## src/rtl/cpu_pkg.sv

```systemverilog
// Shared CPU front-end types: PC/instruction types, the PC increment and fetch FSM states.
package cpu_pkg;
  localparam int CPU_PC_W    = 16;
  localparam int CPU_INSTR_W = 16;
  localparam int PC_STEP     = 2;

  typedef logic [CPU_PC_W-1:0]    pc_t;
  typedef logic [CPU_INSTR_W-1:0] instr_t;

  typedef enum logic [1:0] {
    BOOT,
    RUN,
    DRAIN
  } ifu_state_e;
endpackage

```

## src/rtl/ifu_buf.sv

```systemverilog
// Small power-of-two FIFO of {pc, instr} pairs feeding the datapath; flush empties it in one cycle.
module ifu_buf #(
  parameter int DEPTH   = 2,
  parameter int PC_W    = 16,
  parameter int INSTR_W = 16
) (
  input  logic                     clk,
  input  logic                     rst,
  input  logic                     push,
  input  logic                     pop,
  input  logic                     flush,
  input  logic [PC_W-1:0]          pushPc,
  input  logic [INSTR_W-1:0]       pushInstr,
  output logic [PC_W-1:0]          headPc,
  output logic [INSTR_W-1:0]       headInstr,
  output logic [$clog2(DEPTH):0]   count
);
  localparam int AW = $clog2(DEPTH);
  localparam int CW = AW + 1;

  logic [PC_W-1:0]    pcMem    [DEPTH];
  logic [INSTR_W-1:0] instrMem [DEPTH];
  logic [AW-1:0]      rdPtr, wrPtr;
  logic               doPop;

  assign doPop = pop && (count != '0);

  always_ff @(posedge clk or posedge rst) begin
    if (rst) begin
      rdPtr <= '0;
      wrPtr <= '0;
      count <= '0;
    end else if (flush) begin
      rdPtr <= '0;
      wrPtr <= '0;
      count <= '0;
    end else begin
      if (push)  wrPtr <= wrPtr + 1'b1;
      if (doPop) rdPtr <= rdPtr + 1'b1;
      count <= count + CW'(push) - CW'(doPop);
    end
  end

  // Payload storage is unreset; the parent qualifies the head with count.
  always_ff @(posedge clk) begin
    if (push && !flush) begin
      pcMem[wrPtr]    <= pushPc;
      instrMem[wrPtr] <= pushInstr;
    end
  end

  assign headPc    = pcMem[rdPtr];
  assign headInstr = instrMem[rdPtr];

  noOverflow: assert property (@(posedge clk) disable iff (rst)
    !(push && !flush && !doPop && count == CW'(DEPTH)));
endmodule

```

## src/rtl/instr_fetch_unit.sv

```systemverilog
// Fetch stage: owns the PC, issues in-order imem requests under a credit limit and buffers words.
// Optional build macro IFU_PERF_EN adds saturating perf_fetched / perf_dropped counters.
module instr_fetch_unit
  import cpu_pkg::*;
#(
  parameter int              PC_W      = 16,
  parameter int              INSTR_W   = 16,
  parameter logic [PC_W-1:0] RESET_PC  = '0,
  parameter int              BUF_DEPTH = 2
) (
  input  logic               clk,
  input  logic               rst,
  output logic               imem_req,
  output logic [PC_W-1:0]    imem_addr,
  input  logic               imem_rvalid,
  input  logic [INSTR_W-1:0] imem_rdata,
  output logic               instr_valid,
  output logic [INSTR_W-1:0] instr,
  output logic [PC_W-1:0]    instr_pc,
  input  logic               instr_ready,
  input  logic               redirect_valid,
  input  logic [PC_W-1:0]    redirect_pc
`ifdef IFU_PERF_EN
  ,
  output logic [31:0]        perf_fetched,
  output logic [15:0]        perf_dropped
`endif
);
  localparam int CW = $clog2(BUF_DEPTH) + 1;

  ifu_state_e         state, stateNxt;
  logic [PC_W-1:0]    pc, respPc, redirectTgt;
  logic [CW-1:0]      outstanding, outstandingNxt, dropCnt, dropCntNxt, bufCount;
  logic [CW:0]        creditUsed;
  logic               push, pop;
  logic [PC_W-1:0]    headPc;
  logic [INSTR_W-1:0] headInstr;

  assign redirectTgt = redirect_pc & ~PC_W'(1);
  assign creditUsed  = {1'b0, outstanding} + {1'b0, bufCount};
  assign pop         = instr_valid && instr_ready;
  // A response arriving with a redirect belongs to the old path and is never buffered.
  assign push        = imem_rvalid && (state == RUN) && !redirect_valid;

  always_comb begin
    stateNxt       = state;
    outstandingNxt = outstanding;
    dropCntNxt     = dropCnt;
    imem_req       = 1'b0;
    unique case (state)
      BOOT: stateNxt = RUN;
      RUN: begin
        if (redirect_valid) begin
          outstandingNxt = '0;
          dropCntNxt     = outstanding - CW'(imem_rvalid);
          stateNxt       = (dropCntNxt != '0) ? DRAIN : RUN;
        end else begin
          imem_req       = creditUsed < (CW+1)'(BUF_DEPTH);
          outstandingNxt = outstanding + CW'(imem_req) - CW'(imem_rvalid);
        end
      end
      DRAIN: begin
        if (imem_rvalid) dropCntNxt = dropCnt - 1'b1;
        if (dropCntNxt == '0) stateNxt = RUN;
      end
      default: stateNxt = BOOT;
    endcase
  end

  always_ff @(posedge clk or posedge rst) begin
    if (rst) begin
      state       <= BOOT;
      pc          <= RESET_PC;
      respPc      <= RESET_PC;
      outstanding <= '0;
      dropCnt     <= '0;
    end else begin
      state       <= stateNxt;
      outstanding <= outstandingNxt;
      dropCnt     <= dropCntNxt;
      if (redirect_valid) begin
        pc     <= redirectTgt;
        respPc <= redirectTgt;
      end else begin
        if (imem_req) pc     <= pc + PC_W'(PC_STEP);
        if (push)     respPc <= respPc + PC_W'(PC_STEP);
      end
    end
  end

  assign imem_addr = pc;

  ifu_buf #(
    .DEPTH   (BUF_DEPTH),
    .PC_W    (PC_W),
    .INSTR_W (INSTR_W)
  ) uBuf (
    .clk       (clk),
    .rst       (rst),
    .push      (push),
    .pop       (pop),
    .flush     (redirect_valid),
    .pushPc    (respPc),
    .pushInstr (imem_rdata),
    .headPc    (headPc),
    .headInstr (headInstr),
    .count     (bufCount)
  );

  assign instr_valid = (bufCount != '0);
  assign instr       = instr_valid ? headInstr : '0;
  assign instr_pc    = instr_valid ? headPc    : '0;

`ifdef IFU_PERF_EN
  always_ff @(posedge clk or posedge rst) begin
    if (rst) begin
      perf_fetched <= '0;
      perf_dropped <= '0;
    end else begin
      if (pop && perf_fetched != '1) perf_fetched <= perf_fetched + 1'b1;
      if (imem_rvalid && !push && perf_dropped != '1) perf_dropped <= perf_dropped + 1'b1;
    end
  end
`endif
endmodule

```

## config.mk

```make
export PLATFORM = asap7
export DESIGN_NAME = instr_fetch_unit
export DESIGN_NICKNAME = d
export VERILOG_FILES = /design/src/rtl/cpu_pkg.sv /design/src/rtl/ifu_buf.sv /design/src/rtl/instr_fetch_unit.sv
export SDC_FILE = /design/constraint.sdc
export NUM_CORES = 1
export LEC_CHECK = 0
export ABC_AREA = 0
export BUFFER_PORTS_ARGS = -buffer_cell BUFx2_ASAP7_75t_R
export CAP_MARGIN = 15
export CORE_ASPECT_RATIO = 0.6
export CORE_MARGIN = 0.5
export CORE_UTILIZATION = 53
export CORNER = WC
export CTS_CLUSTER_SIZE = 25
export DETAILED_ROUTE_END_ITERATION = 10
export GPL_ROUTABILITY_DRIVEN = 0
export PLACE_DENSITY = 0.87
export REMOVE_ABC_BUFFERS = 1
export SLEW_MARGIN = 20
export SYNTH_ARGS = -nofsm -noshare
export SYNTH_HDL_FRONTEND = slang
export SYNTH_HIERARCHICAL = 1
export SYNTH_MINIMUM_KEEP_SIZE = 0
export SYNTH_SLANG_ARGS = --single-unit
```

## constraint.sdc

```tcl
# times in ps, capacitances in fF
create_clock -name clk -period 480 [get_ports clk]
set_input_delay 0 -clock clk [delete_from_list [all_inputs] [get_ports clk]]
set_output_delay 0 -clock clk [all_outputs]
set_load 5 [all_outputs]
```

# After elaboration in Yosys (flattened, before gate mapping)
# Memories as Yosys holds them, arrays and structs flattened.
# Cells that the tools add are included.
# op_classes
n_addsub,11
order_cmp,1
n_eq_ne,4
mux,24
n_reduce_logical,16
# ops
cell,n
two-way mux 16 bit,6
adder 16 x 2 -> 16 bit (second input constant),2
two-way mux 2 bit,8
nonzero test 2 bit,6
two-way mux 1 bit,8
one-hot mux 2 bit (3 select lines),1
subtractor 2 x 1 -> 2 bit,3
logical AND 1 bit,5
adder 2 x 1 -> 2 bit,2
zero test 2 bit,2
!= test 2 bit (second input constant),2
one-hot mux 2 bit (2 select lines),1
AND reduction 2 bit,2
adder 2 x 2 -> 3 bit,1
less-than comparator 3 x 2 -> 1 bit (second input constant),1
adder 1 bit (second input constant),2
== test 2 x 1 -> 1 bit (second input constant),1
== test 2 bit (second input constant),1
subtractor 2 x 1 -> 2 bit (second input constant),1
zero test 1 bit,1
# word_totals
regBits,42
ram_bits,64
inputBits,37
output_inout_bits,50
mem_count,2
# mem_list
memory,depth,word_bits,rd,rd_clocked_by_memory_dff,write_ports,line_no,text
uBuf.instrMem,2,16,1,0,1,ifu_buf.sv:22,logic [INSTR_W-1:0] instrMem [DEPTH];
uBuf.pcMem,2,16,1,0,1,ifu_buf.sv:21,logic [PC_W-1:0] pcMem [DEPTH];

# Logic depth before layout (Yosys ltp)
# Gate-level depths: netlist of the first run.
# logic_depth
word_depth,6
ltp_mapped,11
depth_no_buf,7

# Hierarchy
# Netlist of the first run, hierarchy kept.
# modules_own_cells
mod,instances,cells_per_inst,area_each_um2,seq_area_each_um2
ifu_buf,1,337,43.900,20.179
instr_fetch_unit,1,294,38.666,13.647

# Least setup slack after synthesis of the first run
# OpenSTA, ideal clock, no wires.
# synth_path
path_type,register to register
startpoint,reg state[1]
endpoint,mem uBuf.pcMem[1][10]
setup_ps,28.4
t_arrival_ps,467.3
required_time_ps,451.6
path_slack_ps,-15.7
path_stages_with_launch,12
n_path_buf,4
path_cell_list,DFFASRHQNx1 BUFx6f INVx3 OR4x2 BUFx6f INVx1 INVx2 OR3x1 BUFx6f BUFx12f NAND2x1 OA21x2
# synth_via
elab_chain_len,6
# synth_rtl
item,line_no,text
start: declaration,instr_fetch_unit.sv:31,"ifu_state_e state, stateNxt;"
start signal: assignment,instr_fetch_unit.sv:78,state <= stateNxt;
== test 2 x 1 -> 1 bit,instr_fetch_unit.sv:43,assign push = imem_rvalid && (state == RUN) && !redirect_valid;
logical AND 1 bit (2 in a row),instr_fetch_unit.sv:43,
net push,instr_fetch_unit.sv:35,"logic push, pop;"
logical AND 1 bit,ifu_buf.sv:46,if (push && !flush) begin
two-way mux 1 bit,ifu_buf.sv:46,
two-way mux 1 bit (implied by the code),ifu_buf.sv:47,pcMem[wrPtr] <= pushPc;
end: declaration,ifu_buf.sv:21,
# The timed path passes the listed nets, and every way through them passes these cells.

# Worst setup path after layout of the first run
# layout_path
startpoint,reg respPc[5]
endpoint,reg respPc[15]
# layout_via
elab_chain_len,3
# layout_rtl
item,line_no,text
start: declaration,instr_fetch_unit.sv:32,"logic [PC_W-1:0] pc, respPc, redirectTgt;"
start signal: assignment,instr_fetch_unit.sv:83,respPc <= redirectTgt;
start signal: assignment,instr_fetch_unit.sv:86,if (push) respPc <= respPc + PC_W'(PC_STEP);
adder 16 x 2 -> 16 bit,instr_fetch_unit.sv:86,
two-way mux 16 bit,instr_fetch_unit.sv:86,
two-way mux 16 bit,instr_fetch_unit.sv:81,if (redirect_valid) begin
# No other way between the ends. The select of a mux whose other input is x is not followed.
# A chain may end at the register's enable or synchronous reset.

==> out/summary.txt, run 1 <==
crit path DAT -> 544 ps
Cell Area, Synth -> 82.6 um^2
cell taking the most area after synthesis -> DFFHQNx1
total wire length -> 1580 um
DRT Pass-1 Iters -> 4
XOR/XNOR Fraction of Synth Area -> 5.58%
M4 wire length -> 146 um
largest net degree at the start of global routing -> 47
Multi-input gate area -> 40.8 um^2
Root Driver -> BUFx4
number of I/O port buffers -> 84
pre-CTS setup slack -> 24.8 ps
R2R Path Start -> respPc[5]
async set-reset flop share out of synthesis -> 38.5%
main combinational cell family by area after synthesis -> simple AND/OR/NAND/NOR gates
Synth Instances -> 631
Fmax -> 2120 MHz
Design Area, Final -> 99.8 um^2
Compound-Gate Fraction of Synth Area -> 19.3%
RSZ-0062 raised after global routing -> false
Cells after DPL -> 811
vias -> 6121
DR DRC count -> 0
Die Span X -> 17.1 um
adder-cell area share of the yosys netlist -> 0%
# IOs -> 87
Clock power frac -> 12.8%
Hold Path Sink -> imem_addr[13]
kind of critical path -> flop to flop
final core occ -> 65.8%
Seq cells post-synth -> 104
Clk pin slew, worst setup/hold paths -> 49 ps
synth warn -> 33
Comb power frac -> 43.0%
Peak VDD IR -> 0.00395 V
Setup TNS -> 0 ps
num rows -> 35
top-area cell type share of the netlist area -> 22.6%
reg2reg setup slack -> 9 ps
die area -> 183 um^2
Max-Cap Viols -> 0
wire length per cell -> 1.70 um
synthesized area per cell -> 0.131 um^2
Routed Antenna Nets -> 0
Worst-Margin Slew -> 200 ps
register area share after synthesis -> 41.0%
CP required -> 553 ps
Total Power -> 0.846 mW
period utilization -> 98.2%
Leakage Power -> 1110 nW
Cell Int Power -> 0.556 mW
WL M2 -> 603 um
crit-path max FO -> 4
register area -> 33.8 um^2
fin nets -> 892
final setup margin -> 8.61 ps
CTS HTree Levels -> 3
Detail Placement HPWL -> 1080 um
CTS buffer count -> 9
CTS tree -> built
Final Setup Violations -> 0
first-pass GRT wire length -> 2660 um
ant diodes -> 0
Sink Count -> 104
number of DRC markers in iteration 0 -> 111
Hold Path Stages -> 6
switching share of power -> 34.2%
cell area power density -> 8480 nW/um^2
sequential share of power -> 44.2%
dominant cells by area after synthesis -> DFFHQNx1, DFFASRHQNx1, NAND2x1
vias per cell -> 6.58
GRT Total Usage -> 10.9%
run status -> completed
Final Non-Filler Cells -> 930
Hold Slack -> 1.65 ps
Area Growth Syn to Fin -> 20.8%
gr ovfl total -> 0
Relative slew margins -> 37.4%
core area -> 152 um^2
crit end category -> flop
Simple-Gate Fraction of Synth Area -> 24.5%
R2R cell count -> 6
number of global-route vias before repair -> 5952
Cell variety after synth -> 39
Clock Path Buffers -> 2
Worst-Skew Late Latency -> 98 ps
Final Hold Viols -> 0
Switch Pwr -> 0.289 mW
DP Area -> 90.3 um^2
Tmin final -> 471 ps
crit path launch type -> flop
Starting Density -> 54.5%
Worst Skew -> 7.77 ps
Crit Reg-Reg Endpoint -> respPc[15]
fin. max-slew vios -> 0
share of layout cells above drive strength 1 -> 44.7%
HP Class -> input port to flop
die height -> 10.7 um
Fillers -> 762
hold_sp -> redirect_pc[13]
Most used DFF post-synth -> DFFHQNx1
M3 WL -> 789 um
[flip-flops by register name (all words and copies together) (netlist names)]
register / count
uBuf/instrMem: 32
uBuf/pcMem: 32
imem_addr: 15
respPc: 15
dropCnt: 2
outstanding: 2
state: 2
uBuf/count: 2
uBuf/rdPtr: 1
uBuf/wrPtr: 1
[synthesized netlist by cell type, types with 5 or more instances]
master and number:
NAND2x1 80, OR2x2 5, OR4x1 13, BUFx2 17, NOR2x1 38, AND3x1 11, XNOR2x2 18, BUFx3 8
OA21x2 66, XNOR2x1 8, OR3x1 17, AO21x1 51, BUFx6f 7, INVx1 79, OAI21x1 16, DFFASRHQNx1 40
DFFHQNx1 64, AND2x2 48
[power by group through the flow]
stage,sequential [mW],combinational (mW),clock (mW)
final,0.374,0.364,0.109
after global routing,0.379,0.382,0.115
after CTS,0.374,0.361,0.109
after detailed placement,0.382,0.347,0
after global placement,0.379,0.339,0
after floorplan,0.381,0.291,0
[worst max path at each step]
stage	startpoint	to	slack, ps	depth (start not counted)
final	respPc[5]	respPc[15]	9	6
after global routing	state[1]	uBuf/instrMem[0][12]	0.1	8
after CTS	uBuf/count[1]	instr_pc[11]	2	5
after detailed placement	state[1]	uBuf/pcMem[0][2]	25	8
after global placement	state[1]	uBuf/instrMem[0][9]	28	8
after floorplan	state[1]	uBuf/instrMem[0][0]	-307	6
[cell usage in the layout, fill, tap and decap left out, types with 2 or more instances in the layout]
cell type      n
BUFx2        203
NAND2x1       80
INVx1         76
OA21x2        66
DFFHQNx1      64
AO21x1        51
AND2x2        48
DFFASRHQNx1   40
TIEHIx1       40
NOR2x1        38
XNOR2x2       18
OR3x1         17
OAI21x1       16
OR4x1         13
AND3x1        11
BUFx4         10
XNOR2x1        8
OR2x2          5
INVx2          5
INVx3          4
AO221x1        4
OA211x2        4
AOI211x1       4
OR4x2          3
AOI21x1        3
OR5x1          3
AND5x1         3
TIELOx1        3
BUFx3          3
XOR2x2         2
BUFx4f         2
BUFx6f         2
[critical path: stages, from the launching register on]
cell,delay (ps)
DFFASRHQNx1,117
OR4x1,85
OR3x1,68
OR5x1,85
XNOR2x1,37
OAI21x1,19
BUFx2,34
[cells by family (layout without fill, tap and decap cells)]
group	count (synthesis)	count (layout)
buf+inv	120	309
xor+xnor	28	28
flops	104	104
compound gates	152	152
other cells	3	43
simple gates	224	224
[timing repair]
| action | 4_1_cts | 5_1_grt |
|---|---|---|
| resized for setup | 2 | 4 |
| setup endpoints to repair | 33 | 37 |
| setup buffers | 1 | 1 |
| hold buffers | 99 | 2 |
| endpoints found under the hold margin | 97 | 5 |
| pin swaps | 0 | 0 |
[layout make-up]
class,count,share of cell area [%]
Tie cell,43,1.89
Tap cell,70,2.05
Sequential cell,104,33.9
Clock buffer,12,1.32
Inverter,83,3.77
Clock inverter,4,0.555
Timing Repair Buffer,210,15.7
Multi-Input combinational cell,404,40.9
[metal layers]
| layer | GRT usage, % | up-vias | share of wire (%) |
|---|---|---|---|
| M4 | 2.95 | 65 | 9.2 |
| M7 | 0 | - | 0 |
| M1 | - | 2427 | - |
| M5 | 1.85 | 0 | 2.6 |
| M6 | 0 | 0 | 0 |
| M3 | 22.8 | 379 | 50 |
| M2 | 25.2 | 3250 | 38 |
No activity file was read; power rests on OpenSTA's default activity.
==> inputs of run 2 (changes only) <==
- CORE_UTILIZATION: 53 -> 63
- PLACE_DENSITY: 0.87 -> 0.95
- clock period: 480 -> 584 ps (I/O delays scaled with it)
==> run 2 against run 1 <==
- sequential power fell by 17%
- combinational power decreased by 15%
- clock-buffer cell count is 2 higher
- via count up 2.1%
==> out/summary.txt, run 2 (synthesized netlist as in run 1, its figures left out) <==
Final Hold Viols -> 0 (unchanged)
Clk pin slew, worst setup/hold paths -> 45 ps (was 49 ps)
WP buf/inv -> 4 (was 1)
wire length per cell -> 1.72 um (was 1.70 um)
Clock Path Buffers -> 2 (unchanged)
Leakage Power -> 1130 nW (was 1110 nW)
crit path DAT -> 602 ps (was 544 ps)
Routed Antenna Nets -> 0 (unchanged)
Post-CTS Setup Repair Bufs -> 0 (was 1)
CTS Hold Bufs -> 117 (was 99)
worst path cell trace -> INVx3 -> OR4x2 -> INVx1 -> INVx2 -> OR3x1 -> BUFx6f -> NAND2x1 -> OA21x2 (was OR4x1 -> OR3x1 -> OR5x1 -> XNOR2x1 -> OAI21x1 -> BUFx2)
Max-Cap Viols -> 0 (unchanged)
CTS HTree Levels -> 3 (unchanged)
switching share of power -> 32.7% (was 34.2%)
Worst-Skew Late Latency -> 98 ps (about the same)
final setup margin -> 58.4 ps (was 8.61 ps)
Tmin final -> 526 ps (was 471 ps)
Cells after DPL -> 791 (was 811)
kind of critical path -> flop to flop (unchanged)
cell area power density -> 7350 nW/um^2 (was 8480 nW/um^2)
sequential share of power -> 42.0% (was 44.2%)
core area -> 127 um^2 (was 152 um^2)
Comb power frac -> 41.7% (was 43.0%)
Final Non-Filler Cells -> 930 (unchanged)
Worst-Margin Slew -> 235 ps (was 200 ps)
CTS buffer count -> 9 (unchanged)
share of layout cells above drive strength 1 -> 44.8% (was 44.7%)
vias -> 6250 (was 6121)
total wire length -> 1600 um (was 1580 um)
# IOs -> 87 (unchanged)
number of global-route vias before repair -> 5866 (was 5952)
Clock power frac -> 16.3% (was 12.8%)
number of DRC markers in iteration 0 -> 134 (was 111)
number of I/O port buffers -> 84 (unchanged)
ant diodes -> 0 (unchanged)
commonest non-fill, non-tap cell in the layout -> BUFx2 (unchanged)
GRT Total Usage -> 12.6% (was 10.9%)
num rows -> 32 (was 35)
crit end category -> flop (unchanged)
post-CTS sizing -> 0 (was 2)
Setup TNS -> 0 ps (unchanged)
Fmax -> 1900 MHz (was 2120 MHz)
run status -> completed (unchanged)
period utilization -> 90.0% (was 98.2%)
Starting Density -> 65.1% (was 54.5%)
largest net degree at the start of global routing -> 65 (was 47)
HP Class -> input port to flop (unchanged)
Switch Pwr -> 0.242 mW (was 0.289 mW)
crit path launch type -> flop (unchanged)
Sink Count -> 104 (unchanged)
final core occ -> 79.4% (was 65.8%)
Peak VDD IR -> 0.00252 V (was 0.00395 V)
Relative slew margins -> 26.5% (was 37.4%)
crit-path max FO -> 64 (was 4)
Detail Placement HPWL -> 1020 um (was 1080 um)
Cell Int Power -> 0.497 mW (was 0.556 mW)
most frequent cells in the layout -> BUFx2, NAND2x1, INVx1 (unchanged)
crit path max-delay cell type -> DFFASRHQNx1 (unchanged)
CTS tree -> built (unchanged)
fin. max-slew vios -> 0 (unchanged)
Total Power -> 0.740 mW (was 0.846 mW)
fin nets -> 898 (was 892)
gr ovfl total -> 0 (unchanged)
slowest cell delay on critical path -> 105 ps (was 117 ps)
vias per cell -> 6.72 (was 6.58)
die height -> 9.87 um (was 10.7 um)
CP required -> 661 ps (was 553 ps)
first-pass GRT wire length -> 2590 um (was 2660 um)
pre-CTS setup slack -> 90.9 ps (was 24.8 ps)
Worst Skew -> 8.22 ps (was 7.77 ps)
RSZ-0062 raised after global routing -> false (unchanged)
die area -> 156 um^2 (was 183 um^2)
Area Growth Syn to Fin -> 22.0% (was 20.8%)
Worst path top cell family by delay -> simple AND/OR/NAND/NOR gates (unchanged)
DRT Pass-1 Iters -> 3 (was 4)
biggest regs -> uBuf/instrMem: 32 flops, uBuf/pcMem: 32 flops (unchanged)
Root Driver -> BUFx4 (unchanged)
DR DRC count -> 0 (unchanged)
Die Span X -> 15.8 um (was 17.1 um)
Final Setup Violations -> 0 (unchanged)
-- run 2: changes by cell type in the layout (fill, tap and decap cells not counted), sizes merged --
cell / delta
CKINVDC: -1
INV: -1
BUF: +8
-- run 2: routing by layer --
metal,track usage (%),wire length (um),part of all wire [%],vias to the layer above
M5,2.84,45,2.8,2
M4,3.38,161,10,67
M3,26.3,816,51,431
M6,0,0,0,0
M1,-,-,-,2436
M2,29.3,578,36,3314
M7,0,0,0,-
-- run 2: worst min-delay path: stages --
cell and delay, ps:
BUFx2 23, BUFx2 26, BUFx2 27, NAND2x1 12, BUFx2 28, OAI21x1 12
-- run 2: cell type report --
| type | count | area [um^2] |
|---|---|---|
| tie | 43 | 1.88 |
| timing repair buffer | 216 | 16.1 |
| clock buffer | 14 | 2.38 |
| sequential | 104 | 33.8 |
| fill | 565 | 26.2 |
| multi-input combinational | 404 | 40.8 |
| tap | 64 | 1.87 |
| clock inverter | 2 | 0.146 |
| inverter | 83 | 3.73 |
-- run 2: final timing paths --
kind | startpoint | to | slack (ps) | cells past startpoint
max in group asynchronous | rst | imem_addr[7] | 436 | 8
setup / recovery | state[1] | uBuf/instrMem[1][5] | 58 | 8
min in group asynchronous | rst | dropCnt[1] | 15 | 6
hold reg to reg | uBuf/pcMem[1][1] | uBuf/pcMem[1][1] | 97 | 2
hold / removal | redirect_pc[15] | imem_addr[15] | 3 | 6
setup reg to reg | state[1] | uBuf/instrMem[1][5] | 58 | 8
-- run 2: stage by stage --
step / hold slack [ps] / cell area [um^2]
4_1_cts: 0.0149 / 100
5_1_grt: 1.31 / 101
2_1_floorplan: -15.4 / 80.2
3_5_place_dp: 16.8 / 89.0
6_report: 2.54 / 101
3_3_place_gp: 16.4 / 89.0
-- run 2: power by group through the flow --
stage / Combinational, mW / Sequential [mW] / Clock, mW
floorplan: 0.239 / 0.313 / 0
global placement: 0.273 / 0.314 / 0
detailed placement: 0.279 / 0.316 / 0
CTS: 0.304 / 0.310 / 0.121
global route: 0.322 / 0.315 / 0.125
finish: 0.309 / 0.311 / 0.120
==> inputs of run 3 (changes only) <==
--- a/config.mk
+++ b/config.mk
@@ -11,10 +11,10 @@
 export CORE_ASPECT_RATIO = 0.6
 export CORE_MARGIN = 0.5
-export CORE_UTILIZATION = 63
+export CORE_UTILIZATION = 53
 export CORNER = WC
 export CTS_CLUSTER_SIZE = 25
 export DETAILED_ROUTE_END_ITERATION = 10
 export GPL_ROUTABILITY_DRIVEN = 0
-export PLACE_DENSITY = 0.95
+export PLACE_DENSITY = 0.9
 export REMOVE_ABC_BUFFERS = 1
 export SLEW_MARGIN = 20
==> constraint.sdc (replaced) <==
# times in ps, capacitances in fF
create_clock -name clk -period 430 [get_ports clk]
set_input_delay 0 -clock clk [delete_from_list [all_inputs] [get_ports clk]]
set_output_delay 0 -clock clk [all_outputs]
set_load 0.5 [all_outputs]
==> run 3 against run 2 <==
- the flow now finishes with violations (setup timing)
- global-route usage shrank 1.9 points
- clock skew grew 0.61 ps
- core utilization shrank 11 points
- clock-buffer cell count shrank 5
- sequential share of layout area shrank 1.1 points
- critical path type unchanged
- largest cell class unchanged
==> out/summary.txt, run 3 (synthesized netlist as in run 1, its figures left out) <==
first element of the critical path -> state[1] (unchanged)
Cells after DPL -> 834 (was 791)
Die Span X -> 17.1 um (was 15.8 um)
Sink Count -> 104 (unchanged)
M3 WL -> 812 um (was 816 um)
Final Non-Filler Cells -> 969 (was 930)
total wire length -> 1660 um (was 1600 um)
vias per cell -> 6.58 (was 6.72)
biggest regs -> uBuf/instrMem: 32 flops, uBuf/pcMem: 32 flops (unchanged)
vias -> 6377 (was 6250)
crit path launch type -> flop (unchanged)
num rows -> 35 (was 32)
M4 wire length -> 179 um (was 161 um)
Starting Density -> 54.5% (was 65.1%)
first-pass GRT wire length -> 2600 um (was 2590 um)
Setup TNS -> -98.0 ps (was 0 ps)
wire length per cell -> 1.71 um (was 1.72 um)
pre-CTS setup slack -> -2.06 ps (was 90.9 ps)
Final Setup Violations -> 32 (was 0)
ant diodes -> 0 (unchanged)
WL M2 -> 633 um (was 578 um)
CP required -> 510 ps (was 661 ps)
CTS HTree Levels -> 3 (unchanged)
number of DRC markers in iteration 0 -> 116 (was 134)
Max-Cap Viols -> 0 (unchanged)
Leakage Power -> 1200 nW (was 1130 nW)
fin. max-slew vios -> 0 (unchanged)
HP Class -> input port to flop (unchanged)
Detail Placement HPWL -> 1060 um (was 1020 um)
period utilization -> 101% (was 90.0%)
R2R cell count -> 8 (unchanged)
Clock Path Buffers -> 2 (unchanged)
die height -> 10.7 um (was 9.87 um)
final setup margin -> -6.18 ps (was 58.4 ps)
violated checks -> setup timing
CP Capture Point -> uBuf/pcMem[1][1] (was uBuf/instrMem[1][5])
Area Growth Syn to Fin -> 26.0% (was 22.0%)
Relative slew margins -> 38.2% (was 26.5%)
final core occ -> 68.7% (was 79.4%)
Clk pin slew, worst setup/hold paths -> 47 ps (was 45 ps)
number of I/O port buffers -> 84 (unchanged)
RSZ-0062 raised after global routing -> true (was false)
reg2reg setup slack -> -6 ps (was 58 ps)
die area -> 183 um^2 (was 156 um^2)
Worst-Skew Late Latency -> 99 ps (was 98 ps)
cell area power density -> 8990 nW/um^2 (was 7350 nW/um^2)
Peak VDD IR -> 0.00409 V (was 0.00252 V)
crit path DAT -> 516 ps (was 602 ps)
Worst-Margin Slew -> 198 ps (was 235 ps)
Final Hold Viols -> 0 (unchanged)
DRT Pass-1 Iters -> 4 (was 3)
commonest non-fill, non-tap cell in the layout -> BUFx2 (unchanged)
Crit Reg-Reg Endpoint -> uBuf/pcMem[1][1] (was uBuf/instrMem[1][5])
number of global-route vias before repair -> 5860 (was 5866)
fin nets -> 931 (was 898)
Tmin final -> 436 ps (was 526 ps)
most frequent cells in the layout -> BUFx2, NAND2x1, INVx1 (unchanged)
crit-path max FO -> 7 (was 64)
Fmax -> 2290 MHz (was 1900 MHz)
# IOs -> 87 (unchanged)
core area -> 152 um^2 (was 127 um^2)
run status -> finished, violations left (was completed)
crit end category -> flop (unchanged)
CTS buffer count -> 9 (unchanged)
share of layout cells above drive strength 1 -> 47.6% (was 44.8%)
GRT Total Usage -> 10.8% (was 12.6%)
gr ovfl total -> 0 (unchanged)
R2R Path Start -> state[1] (unchanged)
Routed Antenna Nets -> 0 (unchanged)
Hold Slack -> 4.37 ps (was 2.54 ps)
CTS tree -> built (unchanged)
largest net degree at the start of global routing -> 42 (was 65)
hold_sp -> redirect_pc[3] (was redirect_pc[15])
Root Driver -> BUFx4 (unchanged)
DR DRC count -> 0 (unchanged)
Worst Skew -> 8.83 ps (was 8.22 ps)
kind of critical path -> flop to flop (unchanged)
## run 3: cell type report
class	instances	area [um^2]
fillers	723	47.5
tie cells	43	1.88
flip-flops and latches	104	33.8
multi-input cells	404	40.9
clock buffers	9	0.919
well taps	70	2.04
repair buffers	249	19.5
clock inverters	7	1.18
inverters	83	3.78
## run 3: stage by stage
step,power (mW),area [um^2]
global placement,0.787,92.1
detailed placement,0.794,92.1
floorplan,0.724,80.2
finish,0.935,104
global route,0.967,104
CTS,0.928,103
## run 3: critical path, cell delays in order, from the launching register on
cell and delay, ps:
DFFASRHQNx1 105, INVx3 16, OR4x2 72, INVx2 21
INVx2 15, OR3x2 84, BUFx6f 51, NAND2x1 19
OA21x2 34
## run 3: per-layer routing
layer,part of all wire [%],global-route usage (%),vias to the layer above
M2,38,25.8,3379
M1,-,-,2504
M4,11,2.85,64
M5,2.0,2.08,0
M3,49,21.8,430
M7,0,0,-
M6,0,0,0
## run 3: worst min-delay path by stage
stage / to / cells past startpoint
final: respPc[3] / 6
after global routing: respPc[14] / 5
after CTS: respPc[4] / 5
after detailed placement: uBuf/count[0] / 2
after global placement: uBuf/count[0] / 2
after floorplan: uBuf/count[0] / 1
## run 3: what timing repair did
item | 4_1_cts | 5_1_grt
endpoints found under the hold margin | 108 | 8
setup buffers | 3 | 2
gates resized for setup | 12 | 15
pin swaps | 2 | 6
setup endpoints to repair | 79 | 88
cloned | 1 | 3
hold buffers | 105 | 3
## run 3: power breakdown
group | leakage, nW | internal (mW) | total [mW] | switching (mW)
clock network | 28.9 | 0.0400 | 0.124 | 0.0837
logic | 876 | 0.234 | 0.396 | 0.161
registers | 298 | 0.352 | 0.415 | 0.0633
total | 1200 | 0.626 | 0.935 | 0.308
